### config.mk
export PLATFORM = ihp-sg13g2
export DESIGN_NAME = mips_mc_ctrl
export DESIGN_NICKNAME = d
export VERILOG_FILES = /design/src/rtl/mips_ctrl_pkg.sv /design/src/rtl/mips_decode_cls.sv /design/src/rtl/mips_mc_ctrl.sv
export SDC_FILE = /design/constraint.sdc
export NUM_CORES = 1
export LEC_CHECK = 0
export BUFFER_PORTS_ARGS = -buffer_cell sg13g2_buf_2
export CORE_MARGIN = 20
export CORE_UTILIZATION = 55
export CTS_BUF_LIST = sg13g2_buf_16
export DETAILED_ROUTE_END_ITERATION = 7
export PLACE_DENSITY_LB_ADDON = 0.2
export SLEW_MARGIN = 20
export SYNTH_ARGS = -nofsm -noshare
export SYNTH_HDL_FRONTEND = slang
export SYNTH_SLANG_ARGS = --single-unit
### constraint.sdc
create_clock -name clk -period 1.51 [get_ports clk]
set_input_delay 0.302 -clock clk [delete_from_list [all_inputs] [get_ports clk]]
set_output_delay 0.302 -clock clk [all_outputs]
set_load 0.005 [all_outputs]
### src/rtl/mips_ctrl_pkg.sv
// Shared types and encodings for the multicycle MIPS control unit.
// Holds the FSM state and instruction-class enums, the datapath mux
// encodings (reg_dst, alu_src2, pc_src, mem_size), and local copies of the
// core's ALUOp and opcode/funct/rt constants so this slice builds stand-alone.
package mips_ctrl_pkg;

  typedef enum logic [2:0] {
    StFetch,
    StDecode,
    StExec,
    StMem,
    StWb,
    StHalt
  } state_e;

  typedef enum logic [3:0] {
    ClsAluR,
    ClsAluI,
    ClsLoad,
    ClsStore,
    ClsBranch,
    ClsJump,
    ClsJumpR,
    ClsSyscall,
    ClsIllegal
  } cls_e;

  // reg_dst
  localparam logic [1:0] RegDstRt = 2'd0;
  localparam logic [1:0] RegDstRd = 2'd1;
  localparam logic [1:0] RegDstRa = 2'd2;

  // alu_src2
  localparam logic [1:0] AluSrc2Rt   = 2'd0;
  localparam logic [1:0] AluSrc2SImm = 2'd1;
  localparam logic [1:0] AluSrc2ZImm = 2'd2;
  localparam logic [1:0] AluSrc2Four = 2'd3;

  // pc_src
  localparam logic [1:0] PcSrcSeq    = 2'd0;
  localparam logic [1:0] PcSrcBranch = 2'd1;
  localparam logic [1:0] PcSrcJump   = 2'd2;
  localparam logic [1:0] PcSrcReg    = 2'd3;

  // mem_size
  localparam logic [1:0] MemSizeByte = 2'd0;
  localparam logic [1:0] MemSizeHalf = 2'd1;
  localparam logic [1:0] MemSizeWord = 2'd2;

  // ALUOp
  localparam logic [3:0] AluAdd  = 4'd0;
  localparam logic [3:0] AluSub  = 4'd1;
  localparam logic [3:0] AluAnd  = 4'd2;
  localparam logic [3:0] AluOr   = 4'd3;
  localparam logic [3:0] AluXor  = 4'd4;
  localparam logic [3:0] AluNor  = 4'd5;
  localparam logic [3:0] AluSlt  = 4'd6;
  localparam logic [3:0] AluSltu = 4'd7;
  localparam logic [3:0] AluSll  = 4'd8;
  localparam logic [3:0] AluSrl  = 4'd9;
  localparam logic [3:0] AluSra  = 4'd10;
  localparam logic [3:0] AluLui  = 4'd11;

  // Opcodes
  localparam logic [5:0] OpRtype  = 6'h00;
  localparam logic [5:0] OpRegimm = 6'h01;
  localparam logic [5:0] OpJ      = 6'h02;
  localparam logic [5:0] OpJal    = 6'h03;
  localparam logic [5:0] OpBeq    = 6'h04;
  localparam logic [5:0] OpBne    = 6'h05;
  localparam logic [5:0] OpBlez   = 6'h06;
  localparam logic [5:0] OpBgtz   = 6'h07;
  localparam logic [5:0] OpAddi   = 6'h08;
  localparam logic [5:0] OpAddiu  = 6'h09;
  localparam logic [5:0] OpSlti   = 6'h0A;
  localparam logic [5:0] OpSltiu  = 6'h0B;
  localparam logic [5:0] OpAndi   = 6'h0C;
  localparam logic [5:0] OpOri    = 6'h0D;
  localparam logic [5:0] OpXori   = 6'h0E;
  localparam logic [5:0] OpLui    = 6'h0F;
  localparam logic [5:0] OpLb     = 6'h20;
  localparam logic [5:0] OpLh     = 6'h21;
  localparam logic [5:0] OpLw     = 6'h23;
  localparam logic [5:0] OpLbu    = 6'h24;
  localparam logic [5:0] OpLhu    = 6'h25;
  localparam logic [5:0] OpSb     = 6'h28;
  localparam logic [5:0] OpSh     = 6'h29;
  localparam logic [5:0] OpSw     = 6'h2B;

  // R-type funct
  localparam logic [5:0] FnSll     = 6'h00;
  localparam logic [5:0] FnSrl     = 6'h02;
  localparam logic [5:0] FnSra     = 6'h03;
  localparam logic [5:0] FnSllv    = 6'h04;
  localparam logic [5:0] FnSrlv    = 6'h06;
  localparam logic [5:0] FnSrav    = 6'h07;
  localparam logic [5:0] FnJr      = 6'h08;
  localparam logic [5:0] FnJalr    = 6'h09;
  localparam logic [5:0] FnSyscall = 6'h0C;
  localparam logic [5:0] FnAdd     = 6'h20;
  localparam logic [5:0] FnAddu    = 6'h21;
  localparam logic [5:0] FnSub     = 6'h22;
  localparam logic [5:0] FnSubu    = 6'h23;
  localparam logic [5:0] FnAnd     = 6'h24;
  localparam logic [5:0] FnOr      = 6'h25;
  localparam logic [5:0] FnXor     = 6'h26;
  localparam logic [5:0] FnNor     = 6'h27;
  localparam logic [5:0] FnSlt     = 6'h2A;
  localparam logic [5:0] FnSltu    = 6'h2B;

  // REGIMM rt
  localparam logic [4:0] RtBltz   = 5'h00;
  localparam logic [4:0] RtBgez   = 5'h01;
  localparam logic [4:0] RtBltzal = 5'h10;
  localparam logic [4:0] RtBgezal = 5'h11;

endpackage

### src/rtl/mips_decode_cls.sv
// Combinational instruction classifier.
// Inputs : op_code, rt, funct (IR fields)
// Outputs: cls (instruction class), alu_op, alu_src1, alu_src2,
//          mem_size, mem_signed, link (instruction writes a return address)
module mips_decode_cls
  import mips_ctrl_pkg::*;
(
  input  logic [5:0] op_code,
  input  logic [4:0] rt,
  input  logic [5:0] funct,
  output cls_e       cls,
  output logic [3:0] alu_op,
  output logic       alu_src1,
  output logic [1:0] alu_src2,
  output logic [1:0] mem_size,
  output logic       mem_signed,
  output logic       link
);

  always_comb begin
    cls        = ClsIllegal;
    alu_op     = AluAdd;
    alu_src1   = 1'b0;
    alu_src2   = AluSrc2Rt;
    mem_size   = MemSizeWord;
    mem_signed = 1'b0;
    link       = 1'b0;
    case (op_code)
      OpRtype: begin
        cls = ClsAluR;
        case (funct)
          FnSll:          begin alu_op = AluSll; alu_src1 = 1'b1; end
          FnSrl:          begin alu_op = AluSrl; alu_src1 = 1'b1; end
          FnSra:          begin alu_op = AluSra; alu_src1 = 1'b1; end
          FnSllv:         alu_op = AluSll;
          FnSrlv:         alu_op = AluSrl;
          FnSrav:         alu_op = AluSra;
          FnJr:           cls = ClsJumpR;
          FnJalr:         begin cls = ClsJumpR; link = 1'b1; end
          FnSyscall:      cls = ClsSyscall;
          FnAdd, FnAddu:  alu_op = AluAdd;
          FnSub, FnSubu:  alu_op = AluSub;
          FnAnd:          alu_op = AluAnd;
          FnOr:           alu_op = AluOr;
          FnXor:          alu_op = AluXor;
          FnNor:          alu_op = AluNor;
          FnSlt:          alu_op = AluSlt;
          FnSltu:         alu_op = AluSltu;
          default:        cls = ClsIllegal;
        endcase
      end
      OpRegimm: begin
        cls    = ClsBranch;
        alu_op = AluSub;
        case (rt)
          RtBltz, RtBgez:     ;
          RtBltzal, RtBgezal: link = 1'b1;
          default:            cls = ClsIllegal;
        endcase
      end
      OpJ:                         cls = ClsJump;
      OpJal:                       begin cls = ClsJump; link = 1'b1; end
      OpBeq, OpBne, OpBlez, OpBgtz: begin cls = ClsBranch; alu_op = AluSub; end
      OpAddi, OpAddiu: begin cls = ClsAluI; alu_src2 = AluSrc2SImm; end
      OpSlti:  begin cls = ClsAluI; alu_op = AluSlt;  alu_src2 = AluSrc2SImm; end
      OpSltiu: begin cls = ClsAluI; alu_op = AluSltu; alu_src2 = AluSrc2SImm; end
      OpAndi:  begin cls = ClsAluI; alu_op = AluAnd;  alu_src2 = AluSrc2ZImm; end
      OpOri:   begin cls = ClsAluI; alu_op = AluOr;   alu_src2 = AluSrc2ZImm; end
      OpXori:  begin cls = ClsAluI; alu_op = AluXor;  alu_src2 = AluSrc2ZImm; end
      OpLui:   begin cls = ClsAluI; alu_op = AluLui;  alu_src2 = AluSrc2ZImm; end
      OpLb:  begin cls = ClsLoad; alu_src2 = AluSrc2SImm; mem_size = MemSizeByte; mem_signed = 1'b1; end
      OpLh:  begin cls = ClsLoad; alu_src2 = AluSrc2SImm; mem_size = MemSizeHalf; mem_signed = 1'b1; end
      OpLw:  begin cls = ClsLoad; alu_src2 = AluSrc2SImm; mem_size = MemSizeWord; end
      OpLbu: begin cls = ClsLoad; alu_src2 = AluSrc2SImm; mem_size = MemSizeByte; end
      OpLhu: begin cls = ClsLoad; alu_src2 = AluSrc2SImm; mem_size = MemSizeHalf; end
      OpSb:  begin cls = ClsStore; alu_src2 = AluSrc2SImm; mem_size = MemSizeByte; end
      OpSh:  begin cls = ClsStore; alu_src2 = AluSrc2SImm; mem_size = MemSizeHalf; end
      OpSw:  begin cls = ClsStore; alu_src2 = AluSrc2SImm; mem_size = MemSizeWord; end
      default: cls = ClsIllegal;
    endcase
  end

endmodule

### src/rtl/mips_mc_ctrl.sv
// Multicycle control FSM for the lab MIPS core.
// Sequences FETCH/DECODE/EXEC/MEM/WB and drives datapath strobes and mux
// selects combinationally from state, latched class and IR fields.
// Params : MEM_HANDSHAKE (1 = wait on mem_ready), WAIT_MAX (1..255 wait cycles)
// Inputs : clk, rst (async, active-high), op_code, rt, funct, mem_ready, br_taken
// Outputs: pc_write, ir_write, reg_write, mem_read, mem_write, mem_to_reg,
//          reg_dst, alu_op, alu_src1, alu_src2, pc_src, mem_size, mem_signed,
//          halted, illegal, mem_err
module mips_mc_ctrl
  import mips_ctrl_pkg::*;
#(
  parameter bit          MEM_HANDSHAKE = 1'b1,
  parameter int unsigned WAIT_MAX      = 15
) (
  input  logic       clk,
  input  logic       rst,
  input  logic [5:0] op_code,
  input  logic [4:0] rt,
  input  logic [5:0] funct,
  input  logic       mem_ready,
  input  logic       br_taken,
  output logic       pc_write,
  output logic       ir_write,
  output logic       reg_write,
  output logic       mem_read,
  output logic       mem_write,
  output logic       mem_to_reg,
  output logic [1:0] reg_dst,
  output logic [3:0] alu_op,
  output logic       alu_src1,
  output logic [1:0] alu_src2,
  output logic [1:0] pc_src,
  output logic [1:0] mem_size,
  output logic       mem_signed,
  output logic       halted,
  output logic       illegal,
  output logic       mem_err
);

  localparam logic [7:0] WaitLimit = 8'(WAIT_MAX);

  state_e     state_q;
  cls_e       cls_q;
  logic [7:0] wait_q;
  logic       illegal_q;
  logic       mem_err_q;

  cls_e       dec_cls;
  logic [3:0] dec_alu_op;
  logic       dec_alu_src1;
  logic [1:0] dec_alu_src2;
  logic [1:0] dec_mem_size;
  logic       dec_mem_signed;
  logic       dec_link;

  mips_decode_cls u_decode (
    .op_code    (op_code),
    .rt         (rt),
    .funct      (funct),
    .cls        (dec_cls),
    .alu_op     (dec_alu_op),
    .alu_src1   (dec_alu_src1),
    .alu_src2   (dec_alu_src2),
    .mem_size   (dec_mem_size),
    .mem_signed (dec_mem_signed),
    .link       (dec_link)
  );

  // Access completes this cycle; ready beats the timeout when both coincide.
  logic mem_done;
  logic timeout;
  assign mem_done = !MEM_HANDSHAKE || mem_ready;
  assign timeout  = MEM_HANDSHAKE && !mem_ready && (wait_q == WaitLimit);

  always_ff @(posedge clk or posedge rst) begin
    if (rst) begin
      state_q   <= StFetch;
      cls_q     <= ClsIllegal;
      wait_q    <= '0;
      illegal_q <= 1'b0;
      mem_err_q <= 1'b0;
    end else begin
      // Counter idles at zero so every FETCH/MEM entry starts from a clean count.
      wait_q <= '0;
      case (state_q)
        StFetch, StMem: begin
          if (mem_done) begin
            if (state_q == StFetch)    state_q <= StDecode;
            else if (cls_q == ClsLoad) state_q <= StWb;
            else                       state_q <= StFetch;
          end else if (timeout) begin
            state_q   <= StHalt;
            mem_err_q <= 1'b1;
          end else begin
            wait_q <= wait_q + 8'd1;
          end
        end
        StDecode: begin
          cls_q <= dec_cls;
          case (dec_cls)
            ClsJump, ClsJumpR: state_q <= StFetch;
            ClsSyscall:        state_q <= StHalt;
            ClsIllegal: begin
              state_q   <= StHalt;
              illegal_q <= 1'b1;
            end
            default:           state_q <= StExec;
          endcase
        end
        StExec: begin
          if (cls_q == ClsBranch)                           state_q <= StFetch;
          else if (cls_q == ClsLoad || cls_q == ClsStore)   state_q <= StMem;
          else                                              state_q <= StWb;
        end
        StWb:    state_q <= StFetch;
        StHalt:  state_q <= StHalt;
        default: state_q <= StHalt;
      endcase
    end
  end

  always_comb begin
    pc_write   = 1'b0;
    ir_write   = 1'b0;
    reg_write  = 1'b0;
    mem_read   = 1'b0;
    mem_write  = 1'b0;
    mem_to_reg = 1'b0;
    reg_dst    = RegDstRt;
    alu_op     = AluAdd;
    alu_src1   = 1'b0;
    alu_src2   = AluSrc2Rt;
    pc_src     = PcSrcSeq;
    mem_size   = MemSizeWord;
    mem_signed = 1'b0;
    // Gating on rst keeps strobes low for the whole reset pulse, not just after the edge.
    if (!rst) begin
      case (state_q)
        StFetch: begin
          mem_read = !timeout;
          alu_src2 = AluSrc2Four;
          ir_write = mem_done;
          pc_write = mem_done;
        end
        StDecode: begin
          case (dec_cls)
            ClsJump: begin
              pc_write  = 1'b1;
              pc_src    = PcSrcJump;
              reg_write = dec_link;
              reg_dst   = RegDstRa;
            end
            ClsJumpR: begin
              pc_write  = 1'b1;
              pc_src    = PcSrcReg;
              reg_write = dec_link;
              reg_dst   = RegDstRd;
            end
            default: ;
          endcase
        end
        StExec: begin
          alu_op   = dec_alu_op;
          alu_src1 = dec_alu_src1;
          alu_src2 = dec_alu_src2;
          if (cls_q == ClsBranch) begin
            pc_src    = PcSrcBranch;
            pc_write  = br_taken;
            reg_write = dec_link;
            reg_dst   = RegDstRa;
          end
        end
        StMem: begin
          alu_op     = dec_alu_op;
          alu_src1   = dec_alu_src1;
          alu_src2   = dec_alu_src2;
          mem_size   = dec_mem_size;
          mem_signed = dec_mem_signed;
          if (cls_q == ClsLoad) mem_read  = !timeout;
          else                  mem_write = !timeout;
        end
        StWb: begin
          alu_op     = dec_alu_op;
          alu_src1   = dec_alu_src1;
          alu_src2   = dec_alu_src2;
          reg_write  = 1'b1;
          mem_to_reg = (cls_q == ClsLoad);
          reg_dst    = (cls_q == ClsAluR) ? RegDstRd : RegDstRt;
        end
        default: ;
      endcase
    end
  end

  assign halted  = (state_q == StHalt);
  assign illegal = illegal_q;
  assign mem_err = mem_err_q;

endmodule

# ---- Word level (Yosys, flattened, before mapping)
# Cells that the tools add are included.
dict set report totals {
  word_cells 161
  mem_bits_ro 0
  out_inout_bits 23
  mem_count 0
  in_bits 21
  ff_bits 17
  latch_bits 0
  mem_bits_rw 0
}
dict set report op_classes {
  order_cmp 0
  multipliers 0
  n_reduce_logical 35
  shift 0
  eq_ne 58
  add_sub_neg 1
  muxes 61
  bitwise 1
  n_div 0
}
# op n
set ops {}
lappend ops {{$eq 6x6->1 const B} 18}
lappend ops {{$eq 6x4->1 const B} 11}
lappend ops {{$eq 6x3->1 const B} 7}
lappend ops {{$pmux 4 s10} 1}
lappend ops {{$pmux 4 s8} 1}
lappend ops {{$pmux 4 s7} 1}
lappend ops {{$mux 1} 26}
lappend ops {{$eq 6x2->1 const B} 4}
lappend ops {{$mux 8} 3}
lappend ops {{$pmux 2 s2} 6}
lappend ops {{$reduce_or 2->1} 11}
lappend ops {{$mux 3} 6}
lappend ops {{$eq 4x3->1 const B} 4}
lappend ops {{$reduce_or 16->1} 1}
lappend ops {{$reduce_or 3->1} 5}
lappend ops {{$logic_not 6->1} 2}
lappend ops {{$mux 2} 6}
lappend ops {{$mux 4} 3}
lappend ops {{$pmux 3 s4} 1}
lappend ops {{$pmux 4 s3} 1}
lappend ops {{$reduce_or 12->1} 1}
lappend ops {{$reduce_or 4->1} 3}
lappend ops {{$eq 5x5->1 const B} 2}
lappend ops {{$reduce_or 5->1} 2}
lappend ops {{24 further kinds} 30}

# ---- Logic depth before layout (Yosys ltp)
# Gate-level depths: netlist (run 1).
dict set report logic_depth {
  word_depth 9
  depth_mapped 6
  depth_no_buf 5
}

# ---- Modules after synthesis
# A second synthesis (run 1) with hierarchy kept.
dict set report hier_totals {
  cells_unflattened 229
  area_unflattened_um2 2957.3
}
# module instances cells_each area_per_inst_um2 seq_area_each_um2
set modules_own_cells {}
lappend modules_own_cells {mips_mc_ctrl 1 140 2044.7 832.8}
lappend modules_own_cells {mips_decode_cls 1 89 912.6 0.0}

# ---- Least setup slack after synthesis (run 1)
# No wires, ideal clock.
dict set report synth_timing {
  path_type {input to output}
  startpoint {in op_code[3]}
  endpoint {out alu_op[0]}
  setup_slack_ns 0.183
  path_buffers 1
  required_time_ns 1.208
  cell_stages 6
  t_arrival_ns 1.025
  path_cell_list {buf_16 -> nor4_2 -> and2_1 -> and2_2 -> o21ai_1 -> a221oi_1}
}
dict set report synth_between {
  elab_chain_cells 5
  word_cells_on_any_way 16
  cone_classes {eq/ne: 11; mux: 3; reduce/logical: 2}
}
# element line
set synth_lines {}
lappend synth_lines {{start, declared} mips_mc_ctrl.sv:17} ;# input logic [5:0] op_code,
lappend synth_lines {{$eq 6x3->1 or $eq 6x1->1 (tied branches)} mips_decode_cls.sv:28} ;# case (op_code)
lappend synth_lines {{$reduce_or 5->1 (no source line)} -}
lappend synth_lines {{$pmux 4 s8 *} mips_decode_cls.sv:28}
lappend synth_lines {{$mux 4 *} mips_mc_ctrl.sv:138} ;# case (state_q)
lappend synth_lines {{$mux 4 *} mips_mc_ctrl.sv:137} ;# if (!rst) begin
lappend synth_lines {{end, declared} mips_mc_ctrl.sv:29} ;# output logic [3:0] alu_op,
# Mark *: on every way between the ends. The rest lies on a longest branch, timed or not.

# ---- Worst setup path in the final report (run 1)
dict set report layout_timing {
  startpoint {in op_code[2]}
  endpoint {out pc_write}
}
dict set report layout_between {
  elab_chain_cells 8
  word_cells_on_any_way 36
  cone_classes {eq/ne: 25; mux: 4; reduce/logical: 7}
}
# element line
set layout_lines {}
lappend layout_lines {{$eq 6x4->1 (tied with other cells)} mips_decode_cls.sv:28}
lappend layout_lines {{$reduce_or 8->1 (no source line) (tied with other cells)} -}
lappend layout_lines {{$pmux 4 s7 *} mips_decode_cls.sv:28}
lappend layout_lines {{$eq 4x3->1} mips_mc_ctrl.sv:146} ;# case (dec_cls)
lappend layout_lines {{$reduce_or 2->1 (no source line) *} -}
lappend layout_lines {{$mux 1 *} mips_mc_ctrl.sv:146}
lappend layout_lines {{$pmux 1 s3 *} mips_mc_ctrl.sv:138}
lappend layout_lines {{$mux 1 *} mips_mc_ctrl.sv:137}
lappend layout_lines {{end, declared} mips_mc_ctrl.sv:22} ;# output logic pc_write,
# Marked as above.

==> results of run 1 <==
[final cells by class]
cell class | instances | share of cell area [%]
clock buffers | 5 | 6.06
clock inverters | 3 | 0.436
inverters | 11 | 1.60
multi-input cells | 186 | 49.7
flip-flops and latches | 17 | 22.3
repair buffers | 74 | 19.9
[cells by family after synthesis]
group / after synthesis
xor gates and xnor gates: 7
AOI/OAI and AO/OA: 51
buffers and inverters: 21
muxes: 4
and+or+nand+nor: 124
DFF: 17
[power groups by stage]
stage / clock [uW] / sequential, uW / combinational (uW)
after CTS: 645 / 795 / 558
after global placement: 0 / 796 / 542
after floorplan: 0 / 772 / 401
final: 640 / 802 / 596
after global routing: 659 / 811 / 652
after detailed placement: 0 / 799 / 545
[cells in the mapped netlist, drive strengths merged]
cell type  instances  share of area [%]
a21o               6                2.7
a21oi             16                5.1
a221oi             5                2.5
a22oi              5                1.9
and2              12                3.9
and3               1               0.45
and4               2                1.0
buf               10                4.5
dfrbpq            17                 29
inv               11                2.1
mux2               4                2.5
nand2             22                5.6
nand2b             8                2.5
nand3             11                3.5
nand3b             2               0.89
nand4             10                3.8
nor2              23                5.8
nor2b             11                3.5
nor3               8                2.5
nor4               7                3.8
o21ai             19                6.0
or2                5                1.6
or3                1               0.45
or4                1               0.51
xnor2              2                1.0
xor2               5                2.5
[worst register-to-register path, stage delays in order, from the launching register on]
cell and delay (ns):
dfrbpq_1 0.21, nor4_1 0.23, nand3_1 0.26, and2_1 0.15
a221oi_1 0.15
[cells in the final DEF, fill, tap and decap left out, types with 4 or more instances in the layout]
| master | synthesis | layout |
|---|---|---|
| buf_2 | 1 | 42 |
| buf_1 | 6 | 26 |
| nor2_1 | 23 | 22 |
| nand2_1 | 22 | 22 |
| o21ai_1 | 19 | 19 |
| a21oi_1 | 16 | 16 |
| dfrbpq_1 | 17 | 16 |
| inv_1 | 11 | 14 |
| and2_1 | 11 | 11 |
| nand3_1 | 11 | 11 |
| nand4_1 | 10 | 10 |
| nor2b_1 | 11 | 9 |
| nand2b_1 | 8 | 7 |
| nor3_1 | 8 | 7 |
| buf_16 | 1 | 7 |
| a21o_1 | 6 | 6 |
| or2_1 | 5 | 5 |
| a221oi_1 | 5 | 5 |
| a22oi_1 | 5 | 5 |
| xor2_1 | 5 | 5 |
| mux2_1 | 4 | 4 |
| nor4_1 | 4 | 4 |
[flip-flops by register name (all words and copies together), names as in the netlist]
name and flops:
cls_q 4, illegal 1, mem_err 1, state_q 3, wait_q 8
[per-layer routing]
metal	vias to the layer above	share of wire (%)	GRT usage [%]
Metal2	816	52	18.6
Metal1	950	-	-
Metal5	-	0.19	0
Metal4	3	3.4	0
Metal3	65	45	11.9
[worst paths after layout]
path,startpoint,to,slack (ns),cells after the start
setup / recovery,op_code[2],pc_write,0.04,8
hold / removal,illegal$_DFFE_PP0P_,illegal$_DFFE_PP0P_,0.29,1
setup reg to reg,wait_q[4]$_DFF_PP0_,state_q[0]$_DFFE_PP0P_,0.36,4
hold reg to reg,illegal$_DFFE_PP0P_,illegal$_DFFE_PP0P_,0.29,1
max in group asynchronous,rst,wait_q[1]$_DFF_PP0_,0.57,4
min in group asynchronous,rst,state_q[1]$_DFFE_PP0P_,0.74,3
[repair_timing]
item / CTS / global route
setup endpoints to repair: 0 / 13
gates resized for setup: 0 / 17
setup buffers: 0 / 2
[stage by stage]
step	total power, uW	setup TNS [ns]	instances	setup WS, ns	area (sq um)
after CTS	2000	0	294	0.000239	3570
final	2040	0	296	0.0437	3740
after global placement	1340	0	286	0.0457	3330
after global routing	2120	-0.0969	296	-0.0434	3740
after detailed placement	1340	0	286	0.0320	3330
after floorplan	1170	0	224	0.183	2850
==> impl_metrics.yaml, run 1 <==
die:
  die_w_microns: 112
  row_count: 18
  start_util_pct: 58.7
  ios: 44
  die_y_microns: 112
  die_area_sq_um: 12600
  core_sq_um: 4870
  nWellTaps: 0
setup_path:
  worst_setup_path_end_kind: "output pin"
  cp_slowest_stage_delay_ns: 0.16
  path_common_cell: "nor4_2"
  critical_path_class: "in -> out"
  crit_family: "simple AND/OR/NAND/NOR gates"
  crit_chain: "buf_16, nor4_2, buf_1, buf_8, nand2b_2, nor4_2, or3_1, buf_2"
  start_kind: "input port"
  path_buf_inv: 4
  cp_max_fo: 5
  critPathArrivalTime_ns: 1.16
  cp.required_ns: 1.21
  critPathSlowestCell: "nor4_2"
timing:
  hold_ws_ns: 0.290
  tightest_slew_ns: 0.285
  slew_violations: 0
  setup_viol: 0
  min_period_over_period_pct: 97.1
  slew_headroom_pct: 88.6
  layout_min_cycle_time_ns: 1.47
  clock_skew_ns: 0.00197
  drv_fanout: 0
  hold_viol: 0
  fmax_mhz: 682
  rsz0062_at_grt: "yes"
detailed_routing:
  totalWireLength_mm: 6.79
  wl_per_cell_microns: 22.9
  wl_metal3_mm: 3.03
  wl_metal4_microns: 231
  route.detailed.vias_per_inst: 6.20
  dr.pass1.iters: 4
  wl_metal2_mm: 3.52
  drc: 0
  drt_iter0_markers: 96
  vias: 1834
  postRouteAntennaNets: 0
clocking:
  cts_tree: "done"
  cts_root_buffer: "buf_16"
  hold_buffers: 0
  cts.clk_slew.worst_paths_ns: 0.02
  clockBufferDepth: 2
  htreeDepth: 2
  clk_latency_ns: 0.13
  numCtsBuffers: 5
  clock-sinks: 17
yosys:
  synth_seq_cells: 17
  synth_mux_area_share_pct: 2.54
  synth_xor_xnor_area_share_pct: 3.56
  synth_warnings: 1
  synth-compound-area-share_pct: 18.2
  ys_seq_area_share_pct: 29.2
  netlist_instances: 224
  synth_cell_type_count: 31
  syn_area_per_cell_sq_um: 12.7
  netlist_area_sq_um: 2850
  synth-simple-area-share_pct: 39.9
  synth_comb_area_leader: "simple AND/OR/NAND/NOR gates"
  synth.net_count: 245
power:
  power_frac_clock_pct: 31.4
  irDropWorstVdd_mv: 7.85
  p_seq_share_pct: 39.4
  powerDensity_nw_per_um2: 545
  combPwrFrac_pct: 29.2
  internal_power_uw: 1480
  leakage_uw: 0.0978
  sw_frac_of_total_pct: 27.4
  switchingPower_uw: 558
job:
  drv_cap: 0
grt:
  grt_pass1_vias: 1789
  gr-total-overflow: 0
  track_usage_pct: 7.40
  grt_pass1_wl_mm: 10.7
  grt_start_max_net_pins: 9
  antenna_found_initial: 0
finish:
  post-route-util_pct: 76.9
  regArea_sq_um: 835
  antenna_cells: 0
  nets: 316
  fillers: 221
  drive_above_1_share_pct: 21.3
  synthToLayoutAreaGrowth_pct: 31.1
  multi_input_area_sq_um: 1860
worst_hold_path:
  hp-class: "reg -> reg"
run_status:
  status: "finished clean"
place:
  dp_hpwl_mm: 5.35
  place.gp.congestion: 0.526
  port_buffers: 42
Power figures use the tool's default switching activity.
==> run 2: changes to the inputs <==
SYNTH_HIERARCHICAL = 1   (was not set)
==> impl_metrics.yaml, run 2 <==
place:
  place.gp.congestion: 0.484
  port_buffers: 42
  placed_area_sq_um: 3590
  dp.cells: 318
  dp_hpwl_mm: 5.39
  place_ws_ns: -0.233
finish:
  largest_reg_flops: 8
  final_cells: 338
  antenna_cells: 0
  layout_common_cells: "buf_1 (55), buf_2 (47), nor2_1 (24)"
  nets: 358
  regArea_sq_um: 833
  layout_commonest_cell: "buf_1"
  reg.largest.list: "wait_q (8), cls_q (4), state_q (3)"
  multi_input_area_sq_um: 1930
  drive_above_1_share_pct: 25.7
  largest-register: "wait_q"
  fillers: 185
  synthToLayoutAreaGrowth_pct: 42.4
  final_area_sq_um: 4210
yosys:
  synth_most_common_cell: "nor2_1"
  synthFlopType: "dfrbpq_1"
  synth_top_cell_by_area: "dfrbpq_1"
  synth_seq_cells: 17
  synth_cell_type_count: 37
  synth_warnings: 4
  synth.net_count: 250
  synth_common_cells: "nor2_1 (26), o21ai_1 (21), a21oi_1 (17), dfrbpq_1 (17), nand2_1 (17)"
  ys_seq_area_share_pct: 28.2
  synth.top_cells.by_area: "dfrbpq_1 (28%), o21ai_1 (6.4%), nor2_1 (6.4%)"
  netlist_instances: 229
  syn_area_per_cell_sq_um: 12.9
  synth_top_area_share_pct: 28.2
  netlist_area_sq_um: 2960
timing:
  clock_skew_ns: 0.00167
  slew_violations: 0
  hold_viol: 0
  hold_ws_ns: 0.311
  tns_ns: -1.39
  layout_min_cycle_time_ns: 1.77
  min_period_over_period_pct: 117
  rsz0062_at_grt: "yes"
  drv_fanout: 0
  finalWorstSetupSlack_ns: -0.260
  slew_headroom_pct: 89.7
  setup_viol: 7
  fmax_mhz: 565
  tightest_slew_ns: 0.257
die:
  die_w_microns: 113
  core_sq_um: 4960
  row_count: 18
  nWellTaps: 0
  die_y_microns: 113
  ios: 44
  start_util_pct: 59.6
  die_area_sq_um: 12800
clocking:
  cts_root_buffer: "buf_16"
  clk_latency_ns: 0.13
  clockBufferDepth: 2
  cts_tree: "done"
  htreeDepth: 2
  cts.clk_slew.worst_paths_ns: 0.02
  numCtsBuffers: 5
  hold_buffers: 0
  clock-sinks: 17
grt:
  track_usage_pct: 7.81
  gr-total-overflow: 0
  grt_util_metal4_pct: 0.306
  antenna_found_initial: 0
  grtUsagemetal3_pct: 12.0
  grt_start_max_net_pins: 9
  grt_pass1_vias: 1893
  busiest_layer: "Metal2"
  grtUsagemetal2_pct: 20.0
  grt_pass1_wl_mm: 11.3
power:
  irDropWorstVdd_mv: 5.18
  powerDensity_nw_per_um2: 484
  leakage_uw: 0.0856
detailed_routing:
  wl_metal4_microns: 634
  wl_per_cell_microns: 22.9
  vias: 2046
  totalWireLength_mm: 7.75
  route.detailed.vias_per_inst: 6.05
  wl_metal2_mm: 3.85
  wl_metal3_mm: 3.25
  drc: 0
  drt_iter0_markers: 139
  dr.pass1.iters: 4
  postRouteAntennaNets: 0
setup_path:
  cp_max_fo: 4
  critical_path_class: "in -> out"
  reg2reg_depth: 5
  critPathArrivalTime_ns: 1.47
  start_kind: "input port"
  r2r_start: "state_q[1]$_DFFE_PP0P_"
  cp.required_ns: 1.21
  crit_path_start: "funct[5]"
  worst_setup_path_end_kind: "output pin"
run_status:
  status: "complete, but fails checks"
  violations: "negative setup slack"
job:
  drv_cap: 0
worst_hold_path:
  whs_path_depth: 1
  hp-class: "reg -> reg"
  min_from: "wait_q[0]$_DFF_PP0_"
-- run 2: changes by cell type in the layout (fill, tap and decap cells not counted), sizes merged, moves of 4 or more --
cell    previous run  this run
a221oi             5         1
buf               79       116
inv               14        19
nand2             22        18
nand3             11         7
nand3b             2         7
nor2              23        30
nor2b             11         3
-- run 2: worst paths after layout --
path | endpoint | slack (ns)
min in group asynchronous | illegal$_DFFE_PP0P_ | 0.68
max in group asynchronous | wait_q[3]$_DFF_PP0_ | 0.54
hold reg to reg | wait_q[0]$_DFF_PP0_ | 0.31
setup reg to reg | state_q[2]$_DFFE_PP0P_ | 0.40
setup / recovery | reg_dst[0] | -0.26
hold / removal | wait_q[0]$_DFF_PP0_ | 0.31
-- run 2: critical path, stage by stage --
cell and delay (ns):
buf_16 0.06, nor2_2 0.09, nand4_1 0.18, o21ai_1 0.15, and2_1 0.13, nand2b_1 0.09, nor2_2 0.08, and2_2 0.14
nand3b_1 0.11, o21ai_1 0.06, buf_2 0.10
-- run 2: report_power, final --
| group | switching (uW) | internal (uW) | total (uW) |
|---|---|---|---|
| Combinational | 301 | 260 | 562 |
| Clock | 166 | 487 | 653 |
| Sequential | 87.5 | 735 | 822 |
| Total | 555 | 1480 | 2040 |
-- run 2: cell families (layout without fill, tap and decap cells) --
family                 count (synthesis)  in the layout  synth area share, %
AND/OR/NAND/NOR                      123            123                 39.2
AO/OA/AOI/OAI                         49             49                 16.3
buffers and inverters                 26            135                 8.96
flip-flops                            17             17                 28.2
XOR/XNOR                              10             10                 4.91
multiplexers                           4              4                 2.52
-- run 2: cell type report --
cell class | count | share of cell area, %
multi-input cells | 186 | 45.7
repair buffers | 111 | 26.5
flip-flops and latches | 17 | 19.8
clock buffers | 5 | 5.39
inverters | 16 | 2.24
clock inverters | 3 | 0.388
-- run 2: metal layers --
metal	share of wire, %	up-vias
Metal1	-	1025
Metal2	50	912
Metal3	42	105
Metal4	8.2	4
Metal5	0.17	-
-- run 2: timing repair --
item / CTS / global route
setup buffers: 7 / 10
gates resized for setup: 11 / 26
pin swaps: 10 / 27
setup endpoints to repair: 8 / 17
-- run 2: metrics by stage --
| stage | power [uW] | utilization, % |
|---|---|---|
| finish | 2040 | 84.8 |
| global placement | 1300 | 72.4 |
| global route | 2120 | 84.8 |
| floorplan | 1180 | - |
| CTS | 1990 | 80.0 |
| detailed placement | 1310 | 72.4 |
==> run 3: changes to the inputs <==
SETUP_SLACK_MARGIN = 0.15   (was not set)
==> impl_metrics.yaml, run 3 (same netlist as run 2, synthesis figures left out) <==
die:
  die_y_microns: 113
  die_w_microns: 113
  start_util_pct: 59.6
  ios: 44
  die_area_sq_um: 12800
  row_count: 18
  core_sq_um: 4960
  nWellTaps: 0
power:
  internal_power_uw: 1540
  power_frac_clock_pct: 29.9
  combPwrFrac_pct: 32.0
  switchingPower_uw: 672
  powerDensity_nw_per_um2: 461
  sw_frac_of_total_pct: 30.4
  p_seq_share_pct: 38.1
  irDropWorstVdd_mv: 29.1
  leakage_uw: 0.0797
detailed_routing:
  wl_metal4_mm: 2.53
  drc: 0
  route.detailed.vias_per_inst: 7.51
  postRouteAntennaNets: 0
  vias: 2726
  wl_metal2_mm: 5.23
  drt_iter0_markers: 353
  dr.pass1.iters: 5
  totalWireLength_mm: 12.4
  wl_metal3_mm: 4.61
  wl_per_cell_microns: 34.2
clocking:
  htreeDepth: 2
  cts.clk_slew.worst_paths_ns: 0.02
  numCtsBuffers: 5
  cts_tree: "done"
  clock-sinks: 17
  clockBufferDepth: 2
  clk_latency_ns: 0.13
  cts_root_buffer: "buf_16"
  hold_buffers: 0
setup_path:
  crit_family: "simple AND/OR/NAND/NOR gates"
  r2r_start: "state_q[2]$_DFFE_PP0P_"
  critPathSlowestCell: "and2_1"
  cp_slowest_stage_delay_ns: 0.15
  worst_setup_path_end_kind: "output pin"
  timing.rr.end: "wait_q[4]$_DFF_PP0_"
  critPathArrivalTime_ns: 1.63
  start_kind: "input port"
  critical_path_class: "in -> out"
  crit_chain: "buf_16, buf_1, and2_1, a21oi_2, o21ai_1, a22oi_1, nand2b_1, nor2_2, and2_2, buf_2, a21oi_2, o21ai_1, buf_2"
  cp.depth: 13
  rrSetupSlack_ns: 0.34
  cp_max_fo: 4
  reg2reg_depth: 5
  path_buf_inv: 4
  cp.required_ns: 1.21
  crit_path_start: "funct[1]"
timing:
  tightest_slew_ns: 0.268
  hold_viol: 0
  fmax_mhz: 518
  slew_headroom_pct: 89.3
  hold_ws_ns: 0.293
  clock_skew_ns: 0.000759
  finalWorstSetupSlack_ns: -0.420
  layout_min_cycle_time_ns: 1.93
  slew_violations: 0
  tns_ns: -3.82
  min_period_over_period_pct: 128
  drv_fanout: 0
  setup_viol: 12
  rsz0062_at_grt: "yes"
worst_hold_path:
  hp-class: "reg -> reg"
  min_from: "mem_err$_DFFE_PP0P_"
  whs_path_depth: 1
  hold_path_end: "mem_err$_DFFE_PP0P_"
place:
  placed_area_sq_um: 3670
  dp_hpwl_mm: 5.38
  port_buffers: 42
  place.gp.congestion: 0.479
finish:
  antenna_cells: 0
  largest_reg_flops: 8
  layout_commonest_cell: "buf_1"
  post-route-util_pct: 96.6
  layout_common_cells: "buf_1 (62), buf_2 (52), nor2_1 (22)"
  drive_above_1_share_pct: 32.5
  final_area_sq_um: 4790
  synthToLayoutAreaGrowth_pct: 62.1
  nets: 383
  reg.largest.list: "wait_q (8), cls_q (4), state_q (3)"
  largest-register: "wait_q"
grt:
  antenna_found_initial: 0
  grt_pass1_vias: 1994
  track_usage_pct: 8.72
  gr-total-overflow: 0
  grt_start_max_net_pins: 9
  grt_pass1_wl_mm: 12.5
job:
  drv_cap: 0
run_status:
  status: "complete, but fails checks"
  violations: "negative setup slack"
==> run 3: changes by cell type in the layout (fill, tap and decap cells not counted), sizes merged <==
cell  before  now
buf      116  141
==> run 3: worst max path at each step <==
| stage | slack (ns) | endpoint |
|---|---|---|
| 2_1_floorplan | 0.02 | reg_dst[0] |
| 3_3_place_gp | -0.17 | reg_dst[0] |
| 3_5_place_dp | -0.20 | reg_dst[0] |
| 4_1_cts | -0.21 | reg_dst[0] |
| 5_1_grt | -0.48 | reg_dst[1] |
| 6_report | -0.42 | pc_write |
==> run 3: per-layer routing <==
metal,global-route usage (%),up-vias,part of all wire [%]
Metal1,-,1082,-
Metal2,23.4,1261,42
Metal3,12.4,359,37
Metal4,0.497,24,20
Metal5,0,-,0.47
==> run 3: repair_timing <==
action | 4_1_cts | 5_1_grt
endpoints found under the setup margin | 20 | 22
setup buffers | 12 | 18
resized for setup | 22 | 64
pin swaps | 20 | 41
cloned | 0 | 0
==> run 3: stage by stage <==
step	total power [uW]	setup WS, ns	instances
5_1_grt	2260	-0.481	363
4_1_cts	2000	-0.206	345
3_5_place_dp	1320	-0.204	325
3_3_place_gp	1310	-0.172	325
6_report	2210	-0.420	363
2_1_floorplan	1190	0.0200	229
==> run 3: cell type report <==
type / instances / area (sq um)
clock buffer: 5 / 227
clock inverter: 3 / 16.3
fill: 59 / 171
inverter: 16 / 99.8
multi-input combinational: 186 / 1990
sequential: 17 / 833
timing repair buffer: 136 / 1630
==> run 3: power groups by stage <==
stage               Sequential (uW)  Clock, uW  Combinational, uW
CTS                             817        654                531
finish                          840        661                708
global route                    842        676                739
floorplan                       789          0                397
detailed placement              821          0                494
global placement                819          0                488
